==> config.mk <==
export PLATFORM = asap7
export DESIGN_NAME = walk_signal_arbiter
export DESIGN_NICKNAME = d
export VERILOG_FILES = /design/src/rtl/walk_signal_arbiter_pkg.sv /design/src/rtl/walk_signal_arbiter_rr_pick.sv /design/src/rtl/walk_signal_arbiter.sv
export SDC_FILE = /design/constraint.sdc
export NUM_CORES = 1
export LEC_CHECK = 0
export ABC_AREA = 1
export BUFFER_PORTS_ARGS = -buffer_cell BUFx2_ASAP7_75t_R
export CAP_MARGIN = 20
export CORE_ASPECT_RATIO = 2
export CORE_UTILIZATION = 25
export CORNER = WC
export DETAILED_ROUTE_END_ITERATION = 8
export PLACE_DENSITY = 0.55
export SETUP_SLACK_MARGIN = 10.0
export SYNTH_ARGS = -nofsm -noshare
export SYNTH_HDL_FRONTEND = slang
export SYNTH_SLANG_ARGS = --single-unit
==> constraint.sdc <==
# times in ps, capacitances in fF
create_clock -name clk -period 410 [get_ports clk]
set_clock_uncertainty 10 [all_clocks]
set_input_delay 41 -clock clk [delete_from_list [all_inputs] [get_ports clk]]
set_output_delay 41 -clock clk [all_outputs]
set_load 0.5 [all_outputs]
==> src/rtl/walk_signal_arbiter_pkg.sv <==
// Shared types and elaboration-time helpers for the pedestrian walk-signal arbiter.
package walk_pkg;

    typedef enum logic [1:0] {
        IDLE  = 2'd0,
        WALK  = 2'd1,
        CLEAR = 2'd2
    } walk_state_t;

    // Bits needed to hold values 0..v-1, never less than one bit.
    function automatic int clog2_min1(input int v);
        int r;
        r = 0;
        for (int i = 0; i < 31; i++) begin
            if ((1 << i) < v) begin
                r = i + 1;
            end
        end
        return (r < 1) ? 1 : r;
    endfunction

    function automatic int max_int(input int a, input int b);
        return (a > b) ? a : b;
    endfunction

    function automatic int cnt_width(input int walk_len, input int clear_len);
        return clog2_min1(max_int(walk_len, clear_len));
    endfunction

endpackage

==> src/rtl/walk_signal_arbiter_rr_pick.sv <==
// Combinational round-robin picker: first set candidate after last_grant, wrapping modulo N_CH.
module rr_pick #(
    parameter int N_CH  = 2,
    parameter int IDX_W = 1
) (
    input  logic [N_CH-1:0]  cand,
    input  logic [IDX_W-1:0] last_grant,
    output logic [N_CH-1:0]  grant,
    output logic [IDX_W-1:0] grant_idx
);

    int               idx;
    logic [IDX_W-1:0] pos;
    logic             found;

    // Offsets 1..N_CH visit every channel once, last_grant itself last.
    always_comb begin
        grant     = '0;
        grant_idx = '0;
        found     = 1'b0;
        idx       = 0;
        pos       = '0;
        for (int off = 1; off <= N_CH; off++) begin
            idx = int'(last_grant) + off;
            if (idx >= N_CH) begin
                idx = idx - N_CH;
            end
            pos = IDX_W'(idx);
            if (!found && cand[pos]) begin
                found      = 1'b1;
                grant[pos] = 1'b1;
                grant_idx  = pos;
            end
        end
    end

endmodule

==> src/rtl/walk_signal_arbiter.sv <==
// N-channel pedestrian walk controller: latches requests, grants one channel at a time
// through timed WALK then CLEAR phases, serving contenders round-robin.
module walk_signal_arbiter
    import walk_pkg::*;
#(
    parameter int N_CH         = 2,
    parameter int WALK_CYCLES  = 8,
    parameter int CLEAR_CYCLES = 4
) (
    input  logic            clk,
    input  logic            rst_n,
    input  logic [N_CH-1:0] req,
    output logic [N_CH-1:0] walk,
    output logic [N_CH-1:0] clear,
    output logic [N_CH-1:0] pending,
    output logic            busy
);

    localparam int CNT_W = cnt_width(WALK_CYCLES, CLEAR_CYCLES);
    localparam int IDX_W = clog2_min1(N_CH);

    localparam logic [CNT_W-1:0] WALK_LOAD  = CNT_W'(WALK_CYCLES - 1);
    localparam logic [CNT_W-1:0] CLEAR_LOAD = CNT_W'(CLEAR_CYCLES - 1);
    localparam logic [IDX_W-1:0] LAST_RESET = IDX_W'(N_CH - 1);

    walk_state_t      state;
    logic [CNT_W-1:0] cnt;
    logic [IDX_W-1:0] last_grant;

    logic [N_CH-1:0]  cand;
    logic [N_CH-1:0]  pick;
    logic [IDX_W-1:0] pick_idx;
    logic             start_walk;
    logic [N_CH-1:0]  pending_next;

    assign cand = pending | req;

    rr_pick #(
        .N_CH (N_CH),
        .IDX_W(IDX_W)
    ) u_rr_pick (
        .cand      (cand),
        .last_grant(last_grant),
        .grant     (pick),
        .grant_idx (pick_idx)
    );

    // A new WALK starts from IDLE, or straight out of the last CLEAR cycle with no idle gap.
    always_comb begin
        start_walk = 1'b0;
        case (state)
            IDLE:    start_walk = |cand;
            CLEAR:   start_walk = (cnt == '0) && (|cand);
            default: start_walk = 1'b0;
        endcase
    end

    // The walk register is the one-hot of the channel currently in WALK, so it masks its own re-request.
    assign pending_next = (pending | (req & ~walk)) & ~(start_walk ? pick : '0);

    always_ff @(posedge clk or negedge rst_n) begin
        if (!rst_n) begin
            state      <= IDLE;
            cnt        <= '0;
            last_grant <= LAST_RESET;
            walk       <= '0;
            clear      <= '0;
            pending    <= '0;
            busy       <= 1'b0;
        end else begin
            pending <= pending_next;
            if (start_walk) begin
                state      <= WALK;
                cnt        <= WALK_LOAD;
                walk       <= pick;
                clear      <= '0;
                last_grant <= pick_idx;
                busy       <= 1'b1;
            end else begin
                case (state)
                    WALK: begin
                        if (cnt == '0) begin
                            state <= CLEAR;
                            cnt   <= CLEAR_LOAD;
                            clear <= walk;
                            walk  <= '0;
                        end else begin
                            cnt <= cnt - CNT_W'(1);
                        end
                    end
                    CLEAR: begin
                        if (cnt == '0) begin
                            state <= IDLE;
                            clear <= '0;
                            busy  <= 1'b0;
                        end else begin
                            cnt <= cnt - CNT_W'(1);
                        end
                    end
                    default: begin
                        state <= IDLE;
                    end
                endcase
            end
        end
    end

endmodule

==> asap7_excerpts/config.mk <==
# From asap7/config.mk (excerpt)
# A value set with ?= is a default, which the design's own settings replace.
export DONT_USE_CELLS          = *x1p*_ASAP7* *xp*_ASAP7*
export DONT_USE_CELLS          += SDF* ICG*
export IO_PLACER_H             ?= M4
export IO_PLACER_V             ?= M5
export PLACE_DENSITY ?= 0.60
export MIN_ROUTING_LAYER       ?= M2
export MIN_CLK_ROUTING_LAYER   ?= M4
export MAX_ROUTING_LAYER       ?= M7
==> asap7_excerpts/tech.lef <==
# From asap7/lef/asap7_tech_1x_201209.lef (excerpt)
LAYER M1
  TYPE ROUTING ;
  DIRECTION VERTICAL ;
  PITCH 0.036 ;
  WIDTH 0.018 ;
END M1
LAYER M2
  TYPE ROUTING ;
  DIRECTION HORIZONTAL ;
  WIDTH 0.018 ;
  PITCH 0.045 0.036 ;
END M2
LAYER M3
  TYPE ROUTING ;
  DIRECTION VERTICAL ;
  PITCH 0.036 ;
  WIDTH 0.018 ;
END M3
LAYER M4
  TYPE ROUTING ;
  DIRECTION HORIZONTAL ;
  PITCH 0.048 ;
  WIDTH 0.024 ;
END M4
LAYER M5
  TYPE ROUTING ;
  DIRECTION VERTICAL ;
  PITCH 0.048 ;
  WIDTH 0.024 ;
END M5
LAYER M6
  TYPE ROUTING ;
  DIRECTION HORIZONTAL ;
  PITCH 0.064 ;
  WIDTH 0.032 ;
END M6
LAYER M7
  TYPE ROUTING ;
  DIRECTION VERTICAL ;
  PITCH 0.064 ;
  WIDTH 0.032 ;
  TYPE ROUTING ;
  DIRECTION VERTICAL ;
END M7
# From asap7/lef/asap7sc7p5t_28_R_1x_220121a.lef (excerpt)
SITE asap7sc7p5t
  CLASS CORE ;
  SIZE 0.054 BY 0.270 ;
END asap7sc7p5t
==> asap7_excerpts/setRC.tcl <==
# From asap7/setRC.tcl (excerpt)
# kohm/um and fF/um, for estimates until the routed wires are extracted.
set_layer_rc -layer M2 -resistance 4.62311E-02 -capacitance 1.84542E-01
set_layer_rc -layer M3 -resistance 3.63251E-02 -capacitance 1.53955E-01
set_layer_rc -layer M4 -resistance 2.03083E-02 -capacitance 1.89434E-01
set_layer_rc -layer M5 -resistance 1.93005E-02 -capacitance 1.71593E-01
set_layer_rc -layer M6 -resistance 1.18619E-02 -capacitance 1.76146E-01
set_layer_rc -layer M7 -resistance 1.25311E-02 -capacitance 1.47030E-01
set_wire_rc -signal -resistance 3.23151E-02 -capacitance 1.73323E-01
set_wire_rc -clock -resistance 5.13971E-02 -capacitance 1.44549E-01
==> asap7_excerpts/cells.lib <==
/* Parts of the Liberty data used for synthesis and timing (excerpt, values as in the source). It
   holds, for a selection of cell families, the type with the most instances after synthesis of run
   1. Some cells of the worst setup path after layout of run 1 are included. Delay tables are given
   for some arcs of that path. Where several tables fit an arc's edges, the slowest sets its delay;
   tables that set no delay on this path are left out. Units and nominal conditions, the same in
   each file, are given once. Everything else is left out. */
/* asap7/lib/NLDM/asap7sc7p5t_INVBUF_RVT_SS_nldm_220122.lib.gz */
library (asap7sc7p5t_INVBUF_RVT_SS_nldm_211120) {
  delay_model : table_lookup;
  capacitive_load_unit (1,ff);
  leakage_power_unit : "1pW";
  time_unit : "1ps";
  voltage_unit : "1V";
  input_threshold_pct_fall : 50;
  input_threshold_pct_rise : 50;
  nom_temperature : 100;
  nom_voltage : 0.63;
  output_threshold_pct_fall : 50;
  output_threshold_pct_rise : 50;
  slew_lower_threshold_pct_fall : 10;
  slew_lower_threshold_pct_rise : 10;
  slew_upper_threshold_pct_fall : 90;
  slew_upper_threshold_pct_rise : 90;
  operating_conditions (PVT_0P63V_100C) {
    process : 1;
    temperature : 100;
    voltage : 0.63;
  }
  cell (INVx1_ASAP7_75t_R) {
    area : 0.04374;
    leakage_power () {
      value : 707.158;
    }
    pin (Y) {
      direction : output;
      function : "!A";
    }
    pin (A) {
      direction : input;
      capacitance : 0.578766;
    }
  }
}
/* asap7/lib/NLDM/asap7sc7p5t_OA_RVT_SS_nldm_211120.lib.gz */
library (asap7sc7p5t_OA_RVT_SS_nldm_211120) {
  lu_table_template (delay_template_7x7_x1) {
    variable_1 : input_net_transition;
    variable_2 : total_output_net_capacitance;
  }
  cell (OAI21x1_ASAP7_75t_R) {
    area : 0.11664;
    leakage_power () {
      value : 1909.21;
    }
    pin (Y) {
      direction : output;
      function : "(!A1 * !A2) + (!B)";
      timing () {
        related_pin : "B";
        timing_sense : negative_unate;
        timing_type : combinational;
        when : "(!A1 * A2)";
        cell_fall (delay_template_7x7_x1) {
          index_1 ("5, 10, 20, 40, 80, 160, 320");
          index_2 ("0.72, 1.44, 2.88, 5.76, 11.52, 23.04, 46.08");
          values ( \
            "11.4153, 14.6976, 21.1678, 33.7366, 58.9104, 109.034, 209.31", \
            "12.956, 16.2643, 22.6897, 35.372, 60.4675, 110.628, 210.918", \
            "16.2831, 19.6217, 26.0018, 38.6751, 63.8983, 114.026, 214.193", \
            "21.2404, 25.5968, 32.918, 45.6785, 70.674, 120.624, 220.797", \
            "27.8851, 33.9448, 43.7124, 59.3138, 84.8061, 134.846, 234.697", \
            "37.1255, 45.199, 58.4517, 79.5789, 112.051, 162.29, 262.003", \
            "50.0386, 60.8046, 78.3693, 106.97, 150.131, 216.462, 319.775" \
          );
        }
      }
    }
    pin (A1) {
      direction : input;
      capacitance : 1.02824;
    }
    pin (A2) {
      direction : input;
      capacitance : 0.874367;
    }
    pin (B) {
      direction : input;
      capacitance : 1.16756;
    }
  }
}
/* asap7/lib/NLDM/asap7sc7p5t_SEQ_RVT_SS_nldm_220123.lib */
library (asap7sc7p5t_SEQ_RVT_SS_nldm_220123) {
  cell (DFFASRHQNx1_ASAP7_75t_R) {
    area : 0.37908;
    leakage_power () {
      value : 4004.39;
    }
    pin (QN) {
      direction : output;
      function : "IQN";
    }
    pin (CLK) {
      direction : input;
      capacitance : 0.433982;
    }
    pin (D) {
      direction : input;
      capacitance : 0.527811;
    }
    pin (RESETN) {
      direction : input;
      capacitance : 0.704025;
    }
    pin (SETN) {
      direction : input;
      capacitance : 1.02641;
    }
    ff (IQN,IQNN) {
      clear : "!SETN";
      clocked_on : "CLK";
      next_state : "!D";
      preset : "!RESETN";
    }
  }
}
/* asap7/lib/NLDM/asap7sc7p5t_SIMPLE_RVT_SS_nldm_211120.lib.gz */
library (asap7sc7p5t_SIMPLE_RVT_SS_nldm_211120) {
  lu_table_template (delay_template_7x7_x1) {
    variable_1 : input_net_transition;
    variable_2 : total_output_net_capacitance;
  }
  cell (NAND2x1_ASAP7_75t_R) {
    area : 0.08748;
    leakage_power () {
      value : 1019.9;
    }
    pin (Y) {
      direction : output;
      function : "(!A) + (!B)";
      timing () {
        related_pin : "B";
        timing_sense : negative_unate;
        timing_type : combinational;
        cell_rise (delay_template_7x7_x1) {
          index_1 ("5, 10, 20, 40, 80, 160, 320");
          index_2 ("0.72, 1.44, 2.88, 5.76, 11.52, 23.04, 46.08");
          values ( \
            "12.3744, 17.2705, 26.6898, 45.2205, 82.0822, 155.694, 302.851", \
            "13.9611, 18.9133, 28.3629, 46.9443, 83.8282, 157.491, 304.64", \
            "17.548, 22.3197, 31.8669, 50.5575, 87.4359, 161.049, 308.168", \
            "23.1055, 29.3877, 39.2225, 57.8283, 94.6082, 168.332, 315.63", \
            "30.7731, 39.3122, 52.6255, 72.7843, 109.539, 182.741, 330.503", \
            "41.2719, 53.0757, 71.5333, 99.1841, 140.36, 213.306, 360.3", \
            "56.4957, 71.9807, 96.7436, 134.789, 192.036, 275.345, 422.132" \
          );
        }
      }
    }
    pin (A) {
      direction : input;
      capacitance : 0.924899;
    }
    pin (B) {
      direction : input;
      capacitance : 0.924444;
    }
  }
  cell (NOR2x1_ASAP7_75t_R) {
    area : 0.08748;
    leakage_power () {
      value : 1352.53;
    }
    pin (Y) {
      direction : output;
      function : "(!A * !B)";
    }
    pin (A) {
      direction : input;
      capacitance : 0.940205;
    }
    pin (B) {
      direction : input;
      capacitance : 0.955654;
    }
  }
  cell (NOR2x2_ASAP7_75t_R) {
    area : 0.1458;
    pin (Y) {
      direction : output;
      function : "(!A * !B)";
      timing () {
        related_pin : "B";
        timing_sense : negative_unate;
        timing_type : combinational;
        cell_fall (delay_template_7x7_x1) {
          index_1 ("5, 10, 20, 40, 80, 160, 320");
          index_2 ("1.44, 2.88, 5.76, 11.52, 23.04, 46.08, 92.16");
          values ( \
            "10.3059, 13.9895, 21.1008, 35.1225, 63.0514, 118.84, 230.519", \
            "12.0117, 15.7406, 22.9417, 36.9486, 64.8714, 120.69, 232.24", \
            "15.6109, 19.4243, 26.5561, 40.7421, 68.6444, 124.404, 235.833", \
            "20.764, 25.9905, 34.0992, 48.1849, 76.2921, 132.044, 243.336", \
            "28.0662, 35.3628, 46.5631, 63.4651, 91.5749, 147.092, 258.34", \
            "38.5984, 48.7032, 64.3616, 87.7314, 122.444, 178.716, 288.761", \
            "54.1154, 67.5355, 89.3344, 121.215, 169.709, 239.811, 352.845" \
          );
        }
      }
    }
    pin (A) {
      direction : input;
      capacitance : 1.81013;
    }
    pin (B) {
      direction : input;
      capacitance : 1.92722;
    }
  }
}
Word-level counts from Yosys, hierarchy flattened
Index checks and enable logic that the tools add are counted.
Widths: inputs -> output; s select.
{"block": "word_totals", "wordCells": 80, "output_inout_bits": 7, "regBits": 13, "input_bits": 4}
{"block": "op_classes", "eq_ne": 5, "add_sub_neg": 5, "reduce_logical": 17, "n_lt_le_gt_ge": 6, "muxes": 33, "bitwise": 7}
{"cell": "$mux 2", "count": 10}
{"cell": "$mux 1", "count": 14}
{"cell": "$mux 3", "count": 3}
{"cell": "$ne 3x3->1 const B", "count": 3}
{"cell": "$pmux 2 s2", "count": 2}
{"cell": "$reduce_and 2->1", "count": 4}
{"cell": "$or 2x2->2", "count": 3}
{"cell": "$pmux 3 s2", "count": 1}
{"cell": "$reduce_bool 2->1", "count": 3}
{"cell": "$and 2x2->2", "count": 2}
{"cell": "$logic_and 1x1->1", "count": 4}
{"cell": "$lt 1x2->1 const B", "count": 2}
{"cell": "$not 2->2", "count": 2}
{"cell": "$add 1x2->3 const B", "count": 1}
{"cell": "$ge 3x2->1 const B", "count": 1}
{"cell": "$logic_not 3->1", "count": 1}
{"cell": "$reduce_and 3->1", "count": 1}
{"cell": "$reduce_bool 3->1", "count": 1}
{"cell": "$sub 3x1->3 const B", "count": 1}
{"cell": "$add 1x1->2 const B", "count": 1}
{"cell": "$demux 1 s1", "count": 2}
{"cell": "$eq 2x1->1 const B", "count": 1}
{"cell": "$eq 2x2->1 const B", "count": 1}
{"cell": "$ge 1x1->1 const B", "count": 2}
{"cell": "other kinds (6)", "count": 7}

Depth between registers and ports, before layout
Gate-level depths: netlist of run 1.
{"block": "depth", "depth_word": 13, "depth_mapped": 7, "mapped_depth_nobuf": 7}

By module
A second synthesis of run 1 with hierarchy kept.
{"block": "unflattened", "hier_cells": 76, "area_unflattened_um2": 10.687}
{"module": "walk_signal_arbiter", "seq_area_each_um2": 4.928, "instances": 1, "cells_per_inst": 70, "area_each_um2": 10.221}
{"module": "rr_pick", "seq_area_each_um2": 0.000, "instances": 1, "cells_per_inst": 6, "area_each_um2": 0.467}

Worst setup path before layout of run 1
Ideal clock, no wire load.
{"block": "synth_path", "path_kind": "reg-to-reg", "start": "register cnt[0]", "end": "register clear[0]", "required_ps": 365.7, "arrival_time_ps": 303.4, "path_slack_ps": 62.3, "setup_ps": 34.3, "n_path_buf": 0, "synth_period_minus_slack_ps": 347.7, "path_stages_with_launch": 5, "path_cell_list": "DFFASRHQNx1 NAND3x1 AOI21x1 NAND2x2 OA21x2"}
{"block": "synth_between", "elab_chain_len": 5, "word_cells_on_any_way": 8, "cone_classes": "eq/ne (2); mux (2); reduce/logical (4)"}
{"item": "start, declared", "line_no": "walk_signal_arbiter.sv:27", "text": "logic [CNT_W-1:0] cnt;"}
{"item": "start signal, assigned", "line_no": "walk_signal_arbiter.sv:88", "text": "cnt <= cnt - CNT_W'(1);"}
{"item": "start signal, assigned", "line_no": "walk_signal_arbiter.sv:97", "text": "cnt <= cnt - CNT_W'(1);"}
{"item": "$logic_not 3->1 (*)", "line_no": "walk_signal_arbiter.sv:53, walk_signal_arbiter.sv:82, walk_signal_arbiter.sv:92"}
{"item": "$logic_and 1x1->1", "line_no": "walk_signal_arbiter.sv:53", "text": "CLEAR: start_walk = (cnt == '0) && (|cand);"}
{"item": "$pmux 1 s2", "line_no": "walk_signal_arbiter.sv:51", "text": "case (state)"}
{"item": "$ne 3x3->1 (no source line) or $reduce_bool 3->1 (tied branches)"}
{"item": "$reduce_and 3->1 (no source line)"}
{"item": "end signal, assigned", "line_no": "walk_signal_arbiter.sv:85", "text": "clear <= walk;"}
{"item": "end, declared", "line_no": "walk_signal_arbiter.sv:14", "text": "output logic [N_CH-1:0] clear,"}
Every way passes the cells marked *; elsewhere a longest branch is shown, timed or not.
A chain may end at the register's enable or synchronous reset.

Final worst setup path of run 1
{"block": "layout_path", "start": "register cnt[0]", "end": "register walk[0]"}
{"block": "layout_between", "elab_chain_len": 5, "word_cells_on_any_way": 7, "cone_classes": "mux (2); reduce/logical (5)"}
{"item": "$logic_not 3->1 (*)", "line_no": "walk_signal_arbiter.sv:53, walk_signal_arbiter.sv:82"}
{"item": "$logic_and 1x1->1", "line_no": "walk_signal_arbiter.sv:53"}
{"item": "$pmux 1 s2", "line_no": "walk_signal_arbiter.sv:51"}
{"item": "$reduce_bool 2->1 (no source line)"}
{"item": "$reduce_and 2->1 (no source line)"}
{"item": "end signal, assigned", "line_no": "walk_signal_arbiter.sv:75", "text": "walk <= pick;"}
{"item": "end, declared", "line_no": "walk_signal_arbiter.sv:13", "text": "output logic [N_CH-1:0] walk,"}
Marks and branches as above.

The excerpt's cells in the synthesized netlist of run 1
{"lib_cell": "INVx1", "count": 18, "total_area_um2": 0.787}
{"lib_cell": "DFFASRHQNx1", "count": 13, "total_area_um2": 4.928}
{"lib_cell": "OAI21x1", "count": 9, "total_area_um2": 1.050}
{"lib_cell": "NAND2x1", "count": 7, "total_area_um2": 0.612}
{"lib_cell": "NOR2x1", "count": 6, "total_area_um2": 0.525}
{"lib_cell": "NOR2x2", "count": 2, "total_area_um2": 0.292}
{"lib_cell": "types not in the excerpt (9)", "count": 25, "total_area_um2": 2.741}
{"lib_cell": "all cells", "count": 80, "total_area_um2": 10.935}

Cell delays on the worst setup path of the routed design of run 1
With extracted wires. A load is pins plus wire; the timer also models wire resistance, so a delay can differ from the table's value at that load.
{"block": "layout_path_start", "path_kind": "reg-to-reg", "launch_clock_arrival_ps": 60.6}
{"lib_cell": "DFFASRHQNx1", "arc": "CLK -> QN", "edges": "rise -> fall", "input_wire_delay_ps": 0.0, "input_slew_ps": 37.2, "load_cap_fF": 4.13, "cell_delay_ps": 124.1}
{"lib_cell": "NAND2x1", "arc": "B -> Y", "edges": "fall -> rise", "input_wire_delay_ps": 0.3, "input_slew_ps": 74.4, "load_cap_fF": 2.72, "cell_delay_ps": 49.3}
{"lib_cell": "NOR2x2", "arc": "B -> Y", "edges": "rise -> fall", "input_wire_delay_ps": 0.2, "input_slew_ps": 58.1, "load_cap_fF": 7.47, "cell_delay_ps": 43.8}
{"lib_cell": "NAND2x1", "arc": "B -> Y", "edges": "fall -> rise", "input_wire_delay_ps": 0.9, "input_slew_ps": 51.9, "load_cap_fF": 3.30, "cell_delay_ps": 45.8}
{"lib_cell": "OAI21x1", "arc": "B -> Y", "edges": "rise -> fall", "input_wire_delay_ps": 0.3, "input_slew_ps": 61.1, "load_cap_fF": 1.85, "cell_delay_ps": 32.4}
{"lib_cell": "OAI21x1", "arc": "A2 -> Y", "edges": "fall -> rise", "input_wire_delay_ps": 0.1, "input_slew_ps": 35.5, "load_cap_fF": 0.69, "cell_delay_ps": 21.9}
{"block": "layout_capture", "arrival_time_ps": 379.8, "required_ps": 429.6, "path_slack_ps": 49.8}

==> flow_metrics.py, run 1 <==
metrics = {
    "logic_synthesis": {
        "yosys-top-cells-area": "DFFASRHQNx1 (45%), OAI21x1 (9.6%), NAND3x1 (7.3%)",
        "synth_comb_area_leader": "compound AO/OA/AOI/OAI gates",
        "synth_fa_ha_area_share_pct": 0,
        "avgSynthCellArea_um2": 0.137,
        "ys_seq_area_share_pct": 45.1,
        "synth-xor-area-share_pct": 0,
        "netlist_area_um2": 10.9,
        "synthesis.instances": 80,
        "synth-compound-area-share_pct": 23.2,
        "yosys.area_share.simple_pct": 22.5,
        "synth_top_area_share_pct": 45.1,
        "ys_warn_count": 1,
        "synth_seq_cells": 13,
        "synthDistinctLibCells": 15,
        "synth_top_area_cell": "DFFASRHQNx1",
    },
    "final_layout": {
        "drive_gt1_share_pct": 27.7,
        "nNetsFinal": 117,
        "n_antenna_cell": 0,
        "most-common-layout-cells": "BUFx2 (20), INVx1 (18), DFFASRHQNx1 (13), TIEHIx1 (13), OAI21x1 (9)",
        "layoutNonFillerInstCount": 180,
        "area_growth_pct": 36.3,
        "layout_commonest_cell": "BUFx2",
    },
    "outcome": {
        "status": "finished clean",
    },
    "sta": {
        "finalSetupViolations": 0,
        "period_share_pct": 87.9,
        "grt_setup_unrepaired": "no",
        "hold_ws_ps": 14.3,
        "setup_tns_ps": 0,
        "max_slew.worst_pin.slew_ps": 85.1,
        "final.setup.worst_slack_ps": 49.8,
        "max_freq_mhz": 2780,
        "relSlewSlack_pct": 73.4,
        "slew_violations": 0,
        "min_period_ps": 360,
        "finalHoldViolCount": 0,
    },
    "global_route": {
        "grt_pass1_wl_um": 318,
        "grt_pass1_vias": 753,
        "grt_max_degree": 13,
        "grt_usage_pct": 3.42,
        "overflow": 0,
    },
    "cts": {
        "insertion_delay_ps": 61,
        "cts_sinks": 13,
        "cts_tree": "built",
        "ctsHoldBuffers": 4,
        "cts_htree_levels": 1,
        "cts_resized": 0,
        "clockBufferDepth": 2,
        "path_clk_slew_ps": 37,
        "postCtsSetupRepairBufs": 0,
        "cts-root-buf": "BUFx2",
        "cts_buffers": 3,
    },
    "placement": {
        "placed_cells": 172,
        "port_buffers": 10,
        "dp.final_hpwl_um": 161,
        "post-place-ws_ps": 53.2,
        "place_congestion": 0.541,
    },
    "setup_path": {
        "ff2ff_path_depth": 5,
        "crit_path_end_kind": "register",
        "critPathMaxFanout": 8,
        "crit_start": "cnt[0]",
        "crit_required_ps": 430,
        "start_kind": "register",
        "regToRegSetupSlack_ps": 50,
        "rr_endpoint": "walk[0]",
        "critPathArrivalTime_ps": 380,
        "worstReg2RegStart": "cnt[0]",
        "endpoint": "walk[0]",
        "worstSetupPathType": "register to register",
    },
    "routing": {
        "vias": 717,
        "ant_nets": 0,
        "wl_um": 191,
        "dr.pass1.iters": 2,
        "post-route-drc-count": 0,
        "vias_per_cell": 3.98,
        "post_drt_wl_per_cell_um": 1.06,
        "drtIter0Drc": 4,
    },
    "power_and_ir_drop": {
        "cellLeakagePower_nw": 136,
        "peakVddDrop_mv": 1.27,
        "power_density_nw_per_um2": 5670,
    },
    "flow_run": {
        "drv_cap": 0,
    },
    "floorplan": {
        "die_x_um": 6.68,
        "fp.dieH_um": 11.4,
        "num_rows": 34,
        "initial_core_util_pct": 25.6,
        "core_um2": 42.6,
        "fp.dieArea_um2": 75.8,
        "ioPinCount": 11,
    },
    "hold_path": {
        "worstHoldPathType": "input port to async pin",
    },
}
## registers in the layout (all words and copies together) (netlist names)
name,count
busy,1
state,2
cnt,3
clear,2
pending,2
last_grant,1
walk,2
## critical path: stages (launching register included)
cell and delay, ps:
DFFASRHQNx1 124, NAND2x1 49, NOR2x2 44, NAND2x1 46, OAI21x1 32, OAI21x1 22
## cell type report
| class | count | area, µm² |
|---|---|---|
| fillers | 236 | 27.7 |
| multi-input cells | 45 | 5.00 |
| flip-flops and latches | 13 | 4.93 |
| well taps | 68 | 1.98 |
| repair buffers | 16 | 1.17 |
| inverters | 21 | 0.962 |
| tie cells | 13 | 0.569 |
| clock buffers | 4 | 0.292 |
## routing by layer
metal	global-route usage, %	wire, µm	vias to the layer above
M7	0	0	-
M6	0	0	0
M5	1.39	4	0
M4	1.49	12	6
M3	8.23	115	19
M2	5.27	59	395
M1	-	-	297
## report_power, final
part | leakage [nW] | total, W | internal [W] | switching, W
combinational | 100 | 0.0000315 | 0.0000127 | 0.0000186
sequential | 32.4 | 0.0000359 | 0.0000307 | 0.00000519
clock | 3.77 | 0.0000171 | 0.00000769 | 0.00000939
total | 136 | 0.0000845 | 0.0000511 | 0.0000332
## synthesized netlist by cell type
cell         count
AO21x1           4
TIEHIx1          1
AND2x2           1
NOR2x2           2
INVx2            3
NAND2x2          1
INVx1           18
OA21x2           4
NAND2x1          7
AOI22x1          1
NAND3x1          5
DFFASRHQNx1     13
AOI21x1          5
NOR2x1           6
OAI21x1          9
## how the worst min path moves through the flow
stage,to,from,slack (ps)
after floorplan,last_grant,rst_n,-12
after global placement,pending[0],rst_n,47
after detailed placement,pending[0],rst_n,47
after CTS,last_grant,rst_n,12
after global routing,last_grant,rst_n,14
final,last_grant,rst_n,14
## cell families after synthesis
logic type	after synthesis
AOI/OAI and AO/OA	23
and+or+nand+nor	22
buffers and inverters	21
DFF	13
other	1
## per-stage QoR
stage | area (µm²) | power, W | utilization (%)
floorplan | 11.5 | 0.0000608 | -
global placement | 14.3 | 0.0000676 | 33.6
detailed placement | 14.3 | 0.0000679 | 33.6
CTS | 14.9 | 0.0000851 | 35.0
finish | 14.9 | 0.0000845 | 35.0
global route | 14.9 | 0.0000880 | 35.0
Note: power is estimated with default switching activity, not from simulation.
==> run 2: changes to the inputs <==
Settings changed: ABC_AREA 1 to 0, CORE_MARGIN set to 2.
==> run 2 against run 1 <==
Compared with the run above: combinational power grew to 2.7 times the previous value; first-iteration DRC count grew to 3.5 times the previous value; critical path depth shrank 1; flip-flop and latch count is the same; routed wire length grew 29%; maximum frequency grew 3.9%; area after synthesis grew 6.4%; largest cell class unchanged; largest power group is now combinational logic.
==> flow_metrics.py, run 2 <==
metrics = {
    "outcome": {
        "status": "finished clean",
    },
    "hold_path": {
        "worstHoldPathType": "input port to async pin",
    },
    "cts": {
        "postCtsSetupRepairBufs": 0,
        "cts_resized": 0,
        "cts_htree_levels": 1,
        "insertion_delay_ps": 62,
        "cts_sinks": 13,
        "cts_buffers": 3,
        "path_clk_slew_ps": 38,
        "ctsHoldBuffers": 4,
        "cts-root-buf": "BUFx2",
        "clockBufferDepth": 2,
        "cts_tree": "built",
    },
    "placement": {
        "post-place-ws_ps": 66.4,
        "placed_cells": 173,
        "dp.final_hpwl_um": 197,
        "place_congestion": 0.478,
        "port_buffers": 10,
    },
    "logic_synthesis": {
        "synthesis.instances": 85,
        "synth_top_area_cell": "DFFASRHQNx1",
        "synthDistinctLibCells": 28,
        "post-synth-top-count-cell": "DFFASRHQNx1",
        "avgSynthCellArea_um2": 0.137,
        "synth_seq_cells": 13,
        "ys_seq_area_share_pct": 42.4,
        "ys.flop_type": "DFFASRHQNx1",
        "ys_warn_count": 1,
        "synth_common_cells": "DFFASRHQNx1 (13), INVx1 (12), AO21x1 (6), NAND2x1 (6)",
        "async_reset_ff_share_pct": 100,
        "netlist_area_um2": 11.6,
        "yosys-top-cells-area": "DFFASRHQNx1 (42%), AO21x1 (4.5%), INVx1 (4.5%)",
        "synth_top_area_share_pct": 42.4,
    },
    "routing": {
        "wl_m2_um": 78,
        "vias": 831,
        "drtIter0Drc": 14,
        "vias_per_cell": 4.59,
        "ant_nets": 0,
        "post_drt_wl_per_cell_um": 1.36,
        "post-route-drc-count": 0,
        "dr.pass1.iters": 2,
        "wl_um": 246,
        "detailroute.wirelength.m4_um": 11,
        "wl_m3_um": 144,
    },
    "setup_path": {
        "critPathMaxFanout": 7,
        "start_kind": "register",
        "regToRegSetupSlack_ps": 63,
        "ff2ff_path_depth": 4,
        "worstReg2RegStart": "cnt[0]",
        "worstSetupPathType": "register to register",
        "rr_endpoint": "walk[1]",
        "crit_required_ps": 435,
        "critPathArrivalTime_ps": 372,
        "crit_path_end_kind": "register",
        "crit_start": "cnt[0]",
    },
    "floorplan": {
        "initial_core_util_pct": 25.9,
        "fp.dieH_um": 13.6,
        "num_rows": 35,
        "core_um2": 44.9,
        "fp.dieArea_um2": 120,
        "ioPinCount": 11,
        "die_x_um": 8.82,
    },
    "sta": {
        "finalHoldViolCount": 0,
        "setup_tns_ps": 0,
        "relSlewSlack_pct": 70.6,
        "slew_violations": 0,
        "final.setup.worst_slack_ps": 63.3,
        "max_freq_mhz": 2880,
        "min_period_ps": 347,
        "grt_setup_unrepaired": "no",
        "max_slew.worst_pin.slew_ps": 94.1,
        "period_share_pct": 84.6,
        "finalSetupViolations": 0,
    },
    "global_route": {
        "grt_pass1_vias": 807,
        "overflow": 0,
        "grt_max_degree": 13,
        "grt_pass1_wl_um": 405,
        "grt_usage_pct": 2.67,
    },
    "flow_run": {
        "drv_cap": 0,
    },
    "power_and_ir_drop": {
        "clock_power_share_pct": 10.4,
        "cellLeakagePower_nw": 127,
        "power_density_nw_per_um2": 10900,
        "peakVddDrop_mv": 3.27,
        "p_sw_share_pct": 39.1,
        "p_int_w": 0.000100,
        "p_comb_share_pct": 52.2,
        "seqPwrFrac_pct": 37.4,
        "p_switching_w": 0.0000644,
        "power.total_w": 0.000165,
    },
    "final_layout": {
        "layoutNonFillerInstCount": 181,
        "most-common-layout-cells": "BUFx2 (20), DFFASRHQNx1 (13), TIEHIx1 (13)",
        "n_antenna_cell": 0,
        "multi_input_area_um2": 5.44,
        "largest_reg_flops": 3,
        "final_util_pct": 33.7,
        "nNetsFinal": 116,
        "area_growth_pct": 30.2,
        "top_register": "cnt",
        "ff_latch_area_um2": 4.93,
        "fill_cells": 238,
        "drive_gt1_share_pct": 37.8,
        "layout_commonest_cell": "BUFx2",
    },
}
[run 2: changes by cell type in the layout (fill, tap and decap cells not counted), moves of 3 or more]
cell	before	now
INVx1	18	12
OAI21x1	9	0
AOI21x1	5	1
NOR2x1	6	3
NAND3x1	5	1
OA211x2	0	3
OR3x1	0	4
AND2x2	1	5
[run 2: kinds of logic (layout without fill, tap and decap cells)]
family | Yosys count | after routing | synth area share [%]
buffers and inverters | 21 | 35 | 10.5
AND/OR/NAND/NOR | 24 | 24 | 19.3
other | 1 | 13 | 0.376
adder cells (fa/ha/maj) | 1 | 1 | 1.13
XOR/XNOR | 2 | 2 | 2.76
AO/OA/AOI/OAI | 23 | 23 | 23.6
flip-flops | 13 | 13 | 42.4
[run 2: worst max-delay path, cell delays in order (launching register included)]
cell and delay, ps:
DFFASRHQNx1 124, AND3x2 73, OA21x2 45, AND2x2 33, AO32x1 35
[run 2: through the flow]
| step | hold slack (ps) | instance area (µm²) |
|---|---|---|
| after floorplan | -11.8 | 12.2 |
| after global placement | 47.7 | 14.6 |
| after detailed placement | 48.2 | 14.6 |
| after CTS | 13.7 | 15.1 |
| after global routing | 10.4 | 15.1 |
| final | 15.0 | 15.1 |
[run 2: area by class of cell]
cell class                      count  share of cell area, %
Inverter                           15                   4.72
Clock buffer                        4                   1.92
Tap cell                           70                   13.5
Multi-Input combinational cell     50                   35.9
Timing Repair Buffer               16                   7.70
Tie cell                           13                   3.75
Sequential cell                    13                   32.5
[run 2: how the worst max path moves through the flow]
stage / endpoint / depth (start not counted)
3_3_place_gp: walk[1] / 4
3_5_place_dp: walk[1] / 4
4_1_cts: walk[1] / 4
5_1_grt: walk[1] / 4
2_1_floorplan: walk[1] / 5
6_report: walk[1] / 4
[run 2: metal layers]
metal / global-route usage, % / share of wire [%]
M7: 0 / 0
M6: 0 / 0
M5: 1.53 / 4.5
M4: 0.305 / 4.5
M3: 6.52 / 59
M2: 4.38 / 32
[run 2: power by group through the flow]
stage	clock network [W]	registers [W]	logic, W
final	0.0000172	0.0000616	0.0000860
after global routing	0.0000190	0.0000629	0.0000901
after CTS	0.0000177	0.0000615	0.0000861
after detailed placement	0	0.0000624	0.0000851
after global placement	0	0.0000618	0.0000842
after floorplan	0	0.0000607	0.0000736
==> run 3: changes to the inputs <==
Settings changed: ABC_AREA 0 to 1.
Clock period 410 ps to 320 ps, I/O delays scaled along.
==> run 3 against run 2 <==
Compared with the run above: the run now ends with negative setup slack unresolved; first-iteration DRC count decreased by 7.1%; cell count is 5.5% higher; total power down 31%; sequential share of layout area is 1.9 points lower; worst setup slack worse by 73 ps; register-to-register slack got worse by 73 ps; die area shrank 3.8%; hold slack worse by 8.1 ps; flip-flop and latch count did not move; maximum frequency increased by 5.1%; global-route usage down 0.55 points; utilization rose by 4.4 points; largest power group unchanged.
==> flow_metrics.py, run 3 (synthesized netlist as in run 1, its figures left out) <==
metrics = {
    "routing": {
        "vias": 756,
        "detailroute.wirelength.m4_um": 16,
        "post_drt_wl_per_cell_um": 0.974,
        "wl_m3_um": 88,
        "drtIter0Drc": 13,
        "vias_per_cell": 3.96,
        "ant_nets": 0,
        "dr.pass1.iters": 2,
        "wl_um": 186,
        "post-route-drc-count": 0,
        "wl_m2_um": 74,
    },
    "global_route": {
        "grt_max_degree": 14,
        "grt_usage_pct": 2.12,
        "grt_pass1_vias": 744,
        "grt_pass1_wl_um": 325,
        "overflow": 0,
    },
    "setup_path": {
        "critPathMaxFanout": 5,
        "worstReg2RegStart": "cnt[1]",
        "regToRegSetupSlack_ps": -10,
        "critPathArrivalTime_ps": 353,
        "crit_required_ps": 343,
        "worstSetupPathType": "register to register",
        "start_kind": "register",
        "ff2ff_path_depth": 5,
        "rr_endpoint": "clear[1]",
        "crit_path_end_kind": "register",
    },
    "sta": {
        "final.setup.worst_slack_ps": -10.1,
        "period_share_pct": 103,
        "finalHoldViolCount": 0,
        "min_period_ps": 330,
        "max_freq_mhz": 3030,
        "finalSetupViolations": 4,
        "relSlewSlack_pct": 72.2,
        "max_slew.worst_pin.slew_ps": 89.0,
        "grt_setup_unrepaired": "yes",
        "slew_violations": 0,
    },
    "final_layout": {
        "drive_gt1_share_pct": 38.2,
        "fill_cells": 224,
        "area_growth_pct": 46.9,
        "top_register": "cnt",
        "layoutNonFillerInstCount": 191,
        "layout_commonest_cell": "BUFx2",
        "n_antenna_cell": 0,
        "largest_reg_flops": 3,
        "nNetsFinal": 128,
        "final_util_pct": 38.1,
        "most-common-layout-cells": "BUFx2 (25), INVx1 (15), DFFASRHQNx1 (13), TIEHIx1 (13), OAI21x1 (9)",
    },
    "floorplan": {
        "core_um2": 42.1,
        "fp.dieH_um": 13.4,
        "fp.dieArea_um2": 116,
        "initial_core_util_pct": 26.0,
        "ioPinCount": 11,
        "die_x_um": 8.68,
        "num_rows": 34,
    },
    "placement": {
        "port_buffers": 10,
        "dp.final_hpwl_um": 157,
        "place_congestion": 0.507,
        "post-place-ws_ps": -16.5,
        "placed_cells": 182,
    },
    "cts": {
        "insertion_delay_ps": 60,
        "cts_buffers": 3,
        "clockBufferDepth": 2,
        "cts_sinks": 13,
        "cts_tree": "built",
        "cts-root-buf": "BUFx2",
        "cts_htree_levels": 1,
        "path_clk_slew_ps": 35,
    },
    "flow_run": {
        "drv_cap": 0,
    },
    "power_and_ir_drop": {
        "cellLeakagePower_nw": 176,
        "power_density_nw_per_um2": 7060,
        "peakVddDrop_mv": 1.95,
    },
    "hold_path": {
        "worstHoldPathType": "input port to async pin",
    },
    "outcome": {
        "status": "complete, but fails checks",
        "violations": "negative setup slack",
    },
}
## run 3: final cells by class
type                            instances  area [µm²]  area share, %
Sequential cell                        13        4.93           30.7
Multi-Input combinational cell         45        5.12           31.9
Timing Repair Buffer                   27        2.17           13.5
Clock buffer                            4       0.292           1.81
Tap cell                               68        1.98           12.3
Inverter                               21        1.01           6.26
Tie cell                               13       0.569           3.54
## run 3: how the worst max path moves through the flow
stage	start	end
2_1_floorplan	cnt[0]	clear[0]
3_3_place_gp	state[1]	cnt[2]
3_5_place_dp	state[1]	cnt[2]
4_1_cts	cnt[1]	clear[1]
5_1_grt	cnt[1]	walk[0]
6_report	cnt[1]	clear[1]
## run 3: worst max-delay path, cell delays in order (launching register included)
cell and delay (ps):
DFFASRHQNx1 114, NAND2x1 45, NOR2x2 43, BUFx6f 39
AOI21x1 16, OA21x2 35
## run 3: through the flow
stage | instance area [µm²] | setup TNS, ps | hold WS, ps | total power [W]
2_1_floorplan | 11.6 | -117 | -20.8 | 0.0000786
3_3_place_gp | 15.2 | -27.6 | 39.0 | 0.0000917
3_5_place_dp | 15.2 | -43.8 | 39.2 | 0.0000915
4_1_cts | 16.0 | -41.1 | 7.67 | 0.000115
5_1_grt | 16.1 | -99.3 | 6.66 | 0.000119
6_report | 16.1 | -29.7 | 6.82 | 0.000113
## run 3: repair_timing
item                                   in CTS  in global routing
setup endpoints to repair                  10                 11
pin swaps                                   6                  2
endpoints found under the hold margin      13                  0
hold buffers                                2                  0
gates resized for setup                     4                  4
setup buffers                               3                  0
## run 3: report_power, final
part	internal, W	total, W	leakage [nW]	switching (W)
Clock	0.00000985	0.0000214	3.77	0.0000116
Combinational	0.0000210	0.0000471	139	0.0000260
Sequential	0.0000393	0.0000449	32.4	0.00000550
## run 3: routing by layer
metal | global-route usage (%) | vias to the layer above | share of wire, %
M1 | - | 319 | -
M2 | 4.26 | 410 | 40
M3 | 4.11 | 20 | 47
M4 | 1.18 | 7 | 8.6
M5 | 0.827 | 0 | 3.2
M6 | 0 | 0 | 0
M7 | 0 | - | 0
